## config.mk

```make
export PLATFORM = asap7
export DESIGN_NAME = block_ram_arbiter
export DESIGN_NICKNAME = d
export VERILOG_FILES = /design/src/rtl/block_ram_arb_pkg.sv /design/src/rtl/block_ram_arbiter_rr_select.sv /design/src/rtl/block_ram_arbiter.sv
export SDC_FILE = /design/constraint.sdc
export NUM_CORES = 1
export LEC_CHECK = 0
export BUFFER_PORTS_ARGS = -buffer_cell BUFx2_ASAP7_75t_R
export CAP_MARGIN = 20
export CORE_MARGIN = 1
export CORE_UTILIZATION = 52
export CORNER = TC
export DETAILED_ROUTE_END_ITERATION = 8
export GPL_TIMING_DRIVEN = 0
export PLACE_DENSITY = 0.85
export SLEW_MARGIN = 20
export SYNTH_ARGS = -nofsm -noshare
export SYNTH_HDL_FRONTEND = slang
export SYNTH_HIERARCHICAL = 1
export SYNTH_MINIMUM_KEEP_SIZE = 0
export SYNTH_SLANG_ARGS = --single-unit
```

## constraint.sdc

```tcl
# times in ps, capacitances in fF
create_clock -name clk_i -period 377 [get_ports clk_i]
set_input_delay 18.85 -clock clk_i [delete_from_list [all_inputs] [get_ports clk_i]]
set_output_delay 18.85 -clock clk_i [all_outputs]
set_load 2 [all_outputs]
```

## src/rtl/block_ram_arb_pkg.sv

```systemverilog
// Shared types and defaults for the block RAM arbiter slice.
// State encoding, port indices and default RAM geometry.
package block_ram_arb_pkg;

  localparam int NUM_ENTRIES_DEF = 256;
  localparam int ADDR_W_DEF      = 16;
  localparam int DATA_W_DEF      = 16;

  localparam logic PORT_CPU = 1'b0;
  localparam logic PORT_DBG = 1'b1;

  typedef enum logic [1:0] {
    IDLE   = 2'd0,
    ACCESS = 2'd1,
    RESP   = 2'd2
  } state_e;

endpackage

```

## src/rtl/block_ram_arbiter_rr_select.sv

```systemverilog
// Combinational two-way winner select: locked owner, then round-robin pointer, then the other port.
// Zero latency; o_vld is low only when neither port requests.
module rr_select
  import block_ram_arb_pkg::*;
(
  input  logic [1:0] i_req,
  input  logic       i_ptr,
  input  logic       i_lock,
  input  logic       i_owner,
  output logic       o_vld,
  output logic       o_win
);

  always_comb begin
    o_vld = |i_req;
    o_win = i_ptr;
    if (i_lock && i_req[i_owner]) begin
      o_win = i_owner;
    end else if (i_req[i_ptr]) begin
      o_win = i_ptr;
    end else begin
      o_win = ~i_ptr;
    end
  end

endmodule

```

## src/rtl/block_ram_arbiter.sv

```systemverilog
// Round-robin arbiter and IDLE->ACCESS->RESP sequencer for the single-port block RAM (p0 CPU, p1 debug).
// Ack two cycles after the grant, one access per three cycles; a requester holds its request until ack.
module block_ram_arbiter
  import block_ram_arb_pkg::*;
#(
  parameter int NUM_ENTRIES = NUM_ENTRIES_DEF,
  parameter int ADDR_W      = ADDR_W_DEF,
  parameter int DATA_W      = DATA_W_DEF
) (
  input  logic              clk_i,
  input  logic              rst_i,
  input  logic              p0_req_i,
  input  logic              p0_lock_i,
  input  logic              p0_we_i,
  input  logic [ADDR_W-1:0] p0_addr_i,
  input  logic [DATA_W-1:0] p0_wdata_i,
  output logic              p0_ack_o,
  output logic              p0_err_o,
  output logic [DATA_W-1:0] p0_rdata_o,
  input  logic              p1_req_i,
  input  logic              p1_lock_i,
  input  logic              p1_we_i,
  input  logic [ADDR_W-1:0] p1_addr_i,
  input  logic [DATA_W-1:0] p1_wdata_i,
  output logic              p1_ack_o,
  output logic              p1_err_o,
  output logic [DATA_W-1:0] p1_rdata_o,
  output logic              mem_wr_o,
  output logic [ADDR_W-1:0] mem_addr_o,
  output logic [DATA_W-1:0] mem_wdata_o,
  input  logic [DATA_W-1:0] mem_rdata_i,
  output logic              busy_o,
  output logic              grant_o
);

  typedef struct packed {
    logic              we;
    logic              lock;
    logic [ADDR_W-1:0] addr;
    logic [DATA_W-1:0] wdata;
  } req_t;

  localparam logic [32:0] LP_LIMIT = 33'(NUM_ENTRIES);

  state_e            r_state;
  req_t              r_req;
  logic              r_ptr;
  logic              r_lock_flg;
  logic              r_grant;
  logic              r_oor;
  logic              r_mem_wr;
  logic [1:0]        r_ack;
  logic [1:0]        r_err;
  logic [DATA_W-1:0] r_rdata0;
  logic [DATA_W-1:0] r_rdata1;

  logic [1:0]        w_req;
  logic              w_win_vld;
  logic              w_win;
  logic              w_sel_oor;
  req_t              w_req0;
  req_t              w_req1;
  req_t              w_sel;
  logic [DATA_W-1:0] w_rd;

  assign w_req     = {p1_req_i, p0_req_i};
  assign w_req0    = '{we: p0_we_i, lock: p0_lock_i, addr: p0_addr_i, wdata: p0_wdata_i};
  assign w_req1    = '{we: p1_we_i, lock: p1_lock_i, addr: p1_addr_i, wdata: p1_wdata_i};
  assign w_sel     = (w_win == PORT_DBG) ? w_req1 : w_req0;
  assign w_sel_oor = (33'(w_sel.addr) >= LP_LIMIT);
  assign w_rd      = r_oor ? '0 : mem_rdata_i;

  // The last-served port is the lock owner.
  rr_select u_rr_select (
    .i_req   (w_req),
    .i_ptr   (r_ptr),
    .i_lock  (r_lock_flg),
    .i_owner (r_grant),
    .o_vld   (w_win_vld),
    .o_win   (w_win)
  );

  // r_mem_wr is a register with async reset so a reset during ACCESS kills the write before the edge.
  always_ff @(posedge clk_i or posedge rst_i) begin
    if (rst_i) begin
      r_state    <= IDLE;
      r_req      <= '0;
      r_ptr      <= PORT_CPU;
      r_lock_flg <= 1'b0;
      r_grant    <= PORT_CPU;
      r_oor      <= 1'b0;
      r_mem_wr   <= 1'b0;
      r_ack      <= '0;
      r_err      <= '0;
      r_rdata0   <= '0;
      r_rdata1   <= '0;
    end else begin
      r_ack <= '0;
      r_err <= '0;
      case (r_state)
        IDLE: begin
          if (w_win_vld) begin
            r_req    <= w_sel;
            r_grant  <= w_win;
            r_oor    <= w_sel_oor;
            r_mem_wr <= w_sel.we & ~w_sel_oor;
            r_state  <= ACCESS;
          end
        end
        ACCESS: begin
          r_mem_wr <= 1'b0;
          if (!r_req.we) begin
            if (r_grant == PORT_DBG) r_rdata1 <= w_rd;
            else                     r_rdata0 <= w_rd;
          end
          r_ack[r_grant] <= 1'b1;
          r_err[r_grant] <= r_oor;
          r_state        <= RESP;
        end
        RESP: begin
          if (r_req.lock) begin
            r_lock_flg <= 1'b1;
          end else begin
            r_ptr      <= ~r_grant;
            r_lock_flg <= 1'b0;
          end
          r_state <= IDLE;
        end
        default: begin
          r_mem_wr <= 1'b0;
          r_state  <= IDLE;
        end
      endcase
    end
  end

  assign p0_ack_o    = r_ack[0];
  assign p1_ack_o    = r_ack[1];
  assign p0_err_o    = r_err[0];
  assign p1_err_o    = r_err[1];
  assign p0_rdata_o  = r_rdata0;
  assign p1_rdata_o  = r_rdata1;
  assign mem_wr_o    = r_mem_wr;
  assign mem_addr_o  = r_req.addr;
  assign mem_wdata_o = r_req.wdata;
  assign busy_o      = (r_state != IDLE);
  assign grant_o     = r_grant;

endmodule

```

==> qor_table.md, run 1 <==
| Parameter | Value |
|:---|:---|
| Share of final-layout standard cells stronger than drive strength 1 | 50.00% |
| Number of sinks handled by clock tree synthesis | 77 |
| Total non-filler cell area in the finished layout | 85.93 um^2 |
| Number of buffer and inverter stages on the critical path | 5 |
| Class of the most critical hold timing path | input port to flip-flop |
| Remaining global-route overflow | 0 |
| Achievable frequency | 2.733 GHz |
| Via count of the first global-routing pass | 5141 |
| Total routed wirelength | 1448 um |
| Worst Skew | 4.683 ps |
| Number of remaining DRC errors | 0 |
| Total of warnings raised by yosys | 33 |
| Power per cell area | 15400 nW/um^2 |
| Setup bufs post-CTS | 0 |
| Worst-case clock buffer depth | 2 |
| Average wire per standard cell | 1.649 um |
| Register area share after synthesis | 48.32% |
| Cell depth of the worst flop-to-flop path | 11 |
| Kind of capture point of the worst setup path | flip-flop |
| Top Family by Delay on Critical Path | buffers and inverters |
| Mean number of vias per cell | 5.808 |
| CTS H-tree lvls | 3 |
| Endpoint required time on the critical path | 421 ps |
| Clock period minus worst slack | 365.9 ps |
| Total half-perimeter wirelength after legalization and detailed placement | 1083 um |
| Arrival time of the worst setup path | 410 ps |
| Number of nets in the layout | 883 |
| Port Buf Inserts | 158 |
| Via count | 5099 |
| Critical Path Source Type | flip-flop |
| Cells after synthesis | 463 |
| Final number of hold-violating endpoints | 0 |
| Wire length on M2 | 464 um |
| Clock tree root buffer cell | BUFx4_ASAP7_75t_R |
| Global Route Usage Sum | 11.12% |
| Library cells used by synthesis | 26 |
| Skew-Pair Late Insertion Delay | 64 ps |
| First-pass GRT wire length | 2383 um |
| Starting density of the core | 53.38% |
| Largest fanout on the critical path | 10 |
| Core region area | 113.2 um^2 |
| Portion of the clock cycle consumed by the worst path in the final layout | 97.07% |
| RD Place Congestion | 0.5485 |
| Hold depth | 5 |
| Antenna cell count | 0 |
| Antenna violation net count after detailed routing | 0 |
| Worst slew margin | 78.24% |
| Number of buffers created by CTS | 9 |
| Static power due to leakage | 63.07 nW |
| I/O pin cnt | 159 |
| Synthesized area divided by synthesized cell count | 0.1305 um^2 |
| Die Height | 12.78 um |
| Total number of cells along the worst setup path | 11 |
| M3 WL | 699 um |
| Maximum number of pins on one net before global-route repair | 40 |
| Clock tree from TritonCTS | done |
| Setup violators final | 0 |
| Netlist area before placement | 60.41 um^2 |
| Run status | finished clean |
| Max Transition Viols Final | 0 |
| Length of the first detailed-routing pass in iterations | 4 |
| Drt initial violations | 83 |
| Syn-to-layout area delta | 42.26% |
| Worst-Margin Slew | 69.62 ps |
| Final setup TNS | 0 ps |
| Max-cap viol count | 0 |
| Post-synthesis sequential element count | 77 |
| Area of placed instances | 78.19 um^2 |
| Area of the die | 163.3 um^2 |
| Classification of the worst setup path | flip-flop to flip-flop |
| Horizontal die dimension | 12.78 um |
| Delay contributed by the slowest stage of the critical path | 76 ps |
| Standard-cell rows | 39 |
| Clock-pin slew on the worst setup and hold paths | 28 ps |
| Unrepaired setup endpoints after global routing | no |
| M4 wire len | 224 um |
| Max rail drop VDD | 6.778 mV |
| Series of cell instances along the critical path | INVx2 -> AND2x4 -> AO21x1 -> AO21x2 -> BUFx2 -> BUFx3 -> BUFx3 -> NAND2x1 -> OA211x2 -> BUFx2 -> AOI21x1 |
| Cell at the slowest stage of the critical path | DFFASRHQNx1_ASAP7_75t_R |
-- layout make-up --
class / count / area [um^2]
Multi-Input combinational cell: 214 / 21.36
Sequential cell: 77 / 29.19
Buffer: 56 / 4.709
Tie cell: 77 / 3.368
Inverter: 115 / 5.147
Clock inverter: 7 / 0.6124
Fill cell: 571 / 27.22
Timing Repair Buffer: 245 / 18.36
Clock buffer: 9 / 0.9185
Tap cell: 78 / 2.274
-- worst paths after layout --
path | start | endpoint | slack (ps)
max | grant_o | mem_wdata_o[6] | 11
min | p1_wdata_i[15] | mem_wdata_o[15] | 5
max reg2reg | grant_o | mem_wdata_o[6] | 11
min reg2reg | mem_wdata_o[15] | mem_wdata_o[15] | 57
max in group asynchronous | rst_i | mem_wdata_o[2] | 330
min in group asynchronous | rst_i | mem_addr_o[2] | 8
-- registers in the layout, indices dropped and copies added, names as in the netlist --
name         cells
r_ack            2
p1_rdata_o      16
r_oor            1
mem_wdata_o     16
r_err            2
r_lock_flg       1
r_state          2
grant_o          1
mem_addr_o      16
r_req            2
mem_wr_o         1
r_ptr            1
p0_rdata_o      16
-- routing by layer --
metal	up-vias	global-route usage (%)
M7	-	0
M6	2	0
M5	2	3.536
M4	69	5.392
M3	421	22.18
M2	2634	23.78
M1	1971	-
-- cells in the mapped netlist --
cell type,n,area [um^2]
NAND2x2_ASAP7_75t_R,1,0.1458
DFFASRHQNx1_ASAP7_75t_R,77,29.19
AND3x1_ASAP7_75t_R,3,0.2624
OA211x2_ASAP7_75t_R,33,3.849
OA21x2_ASAP7_75t_R,20,2.041
AOI21x1_ASAP7_75t_R,35,4.082
OR4x1_ASAP7_75t_R,1,0.1021
INVx1_ASAP7_75t_R,113,4.943
BUFx2_ASAP7_75t_R,45,3.281
BUFx3_ASAP7_75t_R,5,0.4374
INVx2_ASAP7_75t_R,1,0.05832
AND2x2_ASAP7_75t_R,20,1.750
OR5x1_ASAP7_75t_R,4,0.4666
INVx5_ASAP7_75t_R,1,0.1021
AND4x1_ASAP7_75t_R,1,0.1021
AO21x1_ASAP7_75t_R,18,1.575
NAND2x1_ASAP7_75t_R,53,4.636
AO21x2_ASAP7_75t_R,1,0.1021
OR2x2_ASAP7_75t_R,3,0.2624
BUFx12f_ASAP7_75t_R,1,0.2624
AND2x4_ASAP7_75t_R,1,0.1458
BUFx6f_ASAP7_75t_R,5,0.7290
NOR2x1_ASAP7_75t_R,18,1.575
AO32x1_ASAP7_75t_R,1,0.1166
TIEHIx1_ASAP7_75t_R,1,0.04374
AOI22x1_ASAP7_75t_R,1,0.1458
-- report_power, final --
part | switching [mW] | total (mW) | leakage [nW] | internal, mW
registers | 0.0752 | 0.444 | 13.3 | 0.369
logic | 0.350 | 0.735 | 48.0 | 0.384
clock network | 0.0925 | 0.145 | 1.79 | 0.0526
total | 0.518 | 1.32 | 63.1 | 0.806
-- per-stage QoR --
stage                     power [mW]  cells  setup slack (ps)  hold slack (ps)  utilization, %
after floorplan               0.9518    539             46.60            43.54               -
after global placement         1.114    775             30.98            57.85           68.51
after detailed placement       1.128    777             27.92            22.90           69.10
after CTS                      1.321    878             11.72            4.614           75.93
after global routing           1.376    878            0.2284            2.643           75.94
final                          1.324    878             11.05            5.058           75.94
-- kinds of logic (layout without fill, tap and decap cells) --
logic type	Yosys count	count (layout)	synth area share, %
other cells	1	77	0.07241
compound gates	109	109	19.72
flops	77	77	48.32
simple gates	105	105	15.64
buf+inv	171	432	16.24
-- layout by cell type (no fill, tap or decap), types with 9 or more instances in the layout --
cell type / Yosys / layout
DFFASRHQNx1_ASAP7_75t_R: 77 / 77
OA211x2_ASAP7_75t_R: 33 / 33
AO21x1_ASAP7_75t_R: 18 / 18
NAND2x1_ASAP7_75t_R: 53 / 53
TIEHIx1_ASAP7_75t_R: 1 / 77
BUFx4_ASAP7_75t_R: 0 / 9
AOI21x1_ASAP7_75t_R: 35 / 35
BUFx2_ASAP7_75t_R: 45 / 288
NOR2x1_ASAP7_75t_R: 18 / 18
OA21x2_ASAP7_75t_R: 20 / 20
INVx1_ASAP7_75t_R: 113 / 111
AND2x2_ASAP7_75t_R: 20 / 20
-- worst register-to-register path, stage delays in order (launching register included) --
cell and delay, ps:
DFFASRHQNx1_ASAP7_75t_R 76, INVx2_ASAP7_75t_R 25, AND2x4_ASAP7_75t_R 23, AO21x1_ASAP7_75t_R 15, AO21x2_ASAP7_75t_R 21, BUFx2_ASAP7_75t_R 27, BUFx3_ASAP7_75t_R 36, BUFx3_ASAP7_75t_R 38
NAND2x1_ASAP7_75t_R 16, OA211x2_ASAP7_75t_R 38, BUFx2_ASAP7_75t_R 22, AOI21x1_ASAP7_75t_R 12
-- timing repair --
| action | 4_1_cts | 5_1_grt |
|---|---|---|
| hold endpoints to repair | 142 | 0 |
| resized for setup | 0 | 1 |
| endpoints found under the setup margin | 0 | 9 |
| hold buffers | 85 | 0 |
Note: power is estimated with default switching activity, not from simulation.
==> inputs of run 2 (changes only) <==
--- a/config.mk
+++ b/config.mk
@@ -8,11 +8,11 @@
 export BUFFER_PORTS_ARGS = -buffer_cell BUFx2_ASAP7_75t_R
 export CAP_MARGIN = 20
 export CORE_MARGIN = 1
-export CORE_UTILIZATION = 52
+export CORE_UTILIZATION = 47
 export CORNER = TC
 export DETAILED_ROUTE_END_ITERATION = 8
 export GPL_TIMING_DRIVEN = 0
-export PLACE_DENSITY = 0.85
+export PLACE_DENSITY = 0.81
 export SLEW_MARGIN = 20
 export SYNTH_ARGS = -nofsm -noshare
 export SYNTH_HDL_FRONTEND = slang
==> constraint.sdc (replaced) <==
# times in ps, capacitances in fF
create_clock -name clk_i -period 299 [get_ports clk_i]
set_input_delay 14.95 -clock clk_i [delete_from_list [all_inputs] [get_ports clk_i]]
set_output_delay 14.95 -clock clk_i [all_outputs]
set_load 2 [all_outputs]
==> qor_table.md, run 2 (synthesized netlist as in run 1, its figures left out) <==
| Parameter | Value | Change |
|:---|:---|:---|
| Commonest non-fill, non-tap cell in the layout | BUFx2_ASAP7_75t_R |  |
| Max rail drop VDD | 10.14 mV | +50% |
| Standard-cell rows | 41 | +5.1% |
| Number of remaining DRC errors | 0 | unchanged |
| I/O pin cnt | 159 | unchanged |
| Delay contributed by the slowest stage of the critical path | 64 ps | -12 ps |
| Series of cell instances along the critical path | INVx1 -> AND2x4 -> AO21x1 -> AO21x2 -> INVx1 -> OR5x1 -> AOI22x1 -> AO32x1 |  |
| Starting density of the core | 48.35% | -5.0 points |
| Run status | finished clean |  |
| Syn-to-layout area delta | 43.95% |  |
| Clock tree root buffer cell | BUFx4_ASAP7_75t_R |  |
| Portion of the clock cycle consumed by the worst path in the final layout | 97.93% | +0.86 points |
| Cell at the slowest stage of the critical path | DFFASRHQNx1_ASAP7_75t_R |  |
| Via count | 5039 | -1.2% |
| Via count of the first global-routing pass | 5104 | -0.72% |
| Maximum number of pins on one net before global-route repair | 36 | -10% |
| Share of final-layout standard cells stronger than drive strength 1 | 50.25% | +0.25 points |
| Classification of the worst setup path | flip-flop to flip-flop |  |
| Number of sinks handled by clock tree synthesis | 77 | unchanged |
| Area of the die | 177.8 um^2 | +8.9% |
| Clock-pin slew on the worst setup and hold paths | 24 ps | -4 ps |
| Worst-Margin Slew | 61.73 ps | -7.888 ps |
| Worst slew margin | 80.71% | +2.5 points |
| Achievable frequency | 3.415 GHz | +25% |
| Total half-perimeter wirelength after legalization and detailed placement | 1092 um | +0.81% |
| Number of buffer and inverter stages on the critical path | 2 | -3 |
| Worst-case clock buffer depth | 2 | unchanged |
| Max-cap viol count | 0 | unchanged |
| Total routed wirelength | 1491 um | +3.0% |
| Port Buf Inserts | 158 | unchanged |
| Number of buffers created by CTS | 9 | unchanged |
| Clock period minus worst slack | 292.8 ps | -73.14 ps |
| Antenna cell count | 0 | unchanged |
| Total power after layout | 1.664 mW | +26% |
| Setup violators final | 0 | unchanged |
| Most used cell along the critical path | INVx1_ASAP7_75t_R |  |
| Worst Skew | 3.734 ps | -0.9489 ps |
| Number of nets in the layout | 887 | +0.45% |
| Clock tree from TritonCTS | done |  |
| Dpl cells | 781 | +0.51% |
| Mean number of vias per cell | 5.687 | -2.1% |
| First-pass GRT wire length | 2401 um | +0.76% |
| Highest-count cells in the layout ignoring fill and taps | BUFx2_ASAP7_75t_R (284), INVx1_ASAP7_75t_R (111), DFFASRHQNx1_ASAP7_75t_R (77), TIEHIx1_ASAP7_75t_R (77), NAND2x1_ASAP7_75t_R (53) |  |
| Arrival time of the worst setup path | 338 ps | -72 ps |
| Total of fill cells in the finished design | 612 | +7.2% |
| Global Route Usage Sum | 10.37% | -0.76 points |
| Core region area | 124.9 um^2 | +10% |
| Static power due to leakage | 63.75 nW | +1.1% |
| Number of non-filler instances in the completed layout | 886 | +0.91% |
| Kind of capture point of the worst setup path | flip-flop |  |
| Top Family by Delay on Critical Path | compound AO/OA/AOI/OAI gates |  |
| CTS H-tree lvls | 3 | unchanged |
| Drt initial violations | 56 | -33% |
| Worst R2R Setup Slack | 6 ps | -5 ps |
| RD Place Congestion | 0.5450 | -0.64% |
| Length of the first detailed-routing pass in iterations | 4 | unchanged |
| Horizontal die dimension | 13.34 um | +4.4% |
| Critical Path Source Type | flip-flop |  |
| Max Transition Viols Final | 0 | unchanged |
| Endpoint required time on the critical path | 344 ps | -77 ps |
| Largest fanout on the critical path | 8 | -2 |
| Die Height | 13.34 um | +4.4% |
| Class of the most critical hold timing path | input port to flip-flop |  |
| Average wire per standard cell | 1.683 um | +2.0% |
| Remaining global-route overflow | 0 | unchanged |
| Final number of hold-violating endpoints | 0 | unchanged |
| Antenna violation net count after detailed routing | 0 | unchanged |
| Unrepaired setup endpoints after global routing | yes |  |
| Power per cell area | 19140 nW/um^2 | +24% |
| Skew-Pair Late Insertion Delay | 62 ps | -2 ps |
[run 2: where the power goes]
group          switching (mW)  total, mW  internal [mW]
logic                   0.435      0.905          0.471
registers              0.0934      0.558          0.465
clock network           0.108      0.200         0.0919
total                   0.637       1.66           1.03
[run 2: layout make-up]
class	instances	area [um^2]	share of cell area, %
Buffer	55	4.928	5.667
Clock buffer	12	1.400	1.610
Clock inverter	4	0.3499	0.4024
Inverter	115	5.147	5.919
Multi-Input combinational cell	214	21.36	24.56
Sequential cell	77	29.19	33.57
Tap cell	82	2.391	2.750
Tie cell	77	3.368	3.873
Timing Repair Buffer	250	18.82	21.65
[run 2: timing repair]
item	CTS	global route
setup buffers	2	2
resized for setup	0	3
hold buffers	85	0
hold endpoints to repair	142	0
cloned	0	1
setup endpoints to repair	31	25
[run 2: path summary, 6_finish.rpt]
path                                    start             to  cells after the start
worst min register to register  mem_addr_o[4]  mem_addr_o[4]                      1
max in group asynchronous               rst_i  p1_rdata_o[9]                      5
worst min-delay path                 p1_req_i       mem_wr_o                      4
min in group asynchronous               rst_i  p1_rdata_o[3]                      5
worst max register to register     r_lock_flg       mem_wr_o                      8
worst max-delay path               r_lock_flg       mem_wr_o                      8
[run 2: worst min-delay path: cells and delay by family]
| family | cells | cell delay [ps] |
|---|---|---|
| buffers and inverters | 1 | 15 |
| and+or+nand+nor | 2 | 27 |
| AOI/OAI and AO/OA | 1 | 24 |
[run 2: metal layers]
layer,up-vias,global-route usage [%],wire (um)
M1,1979,-,-
M2,2575,20.88,484
M3,410,21.26,720
M4,73,5.549,218
M5,2,3.432,68
M6,0,0,0
M7,-,0,0
[run 2: stage by stage]
step                util, %  hold WS, ps  setup TNS [ps]  cell area [um^2]  worst slack, ps
floorplan                 -        39.64               0             64.04            2.529
global placement      62.39        57.39          -324.3             77.94           -11.56
CTS                   69.42        2.027               0             86.74            2.094
detailed placement    62.92        28.04          -413.6             78.62           -15.08
global route          69.60      0.06905          -2.377             86.96           -2.249
finish                69.60        3.129               0             86.96            6.193
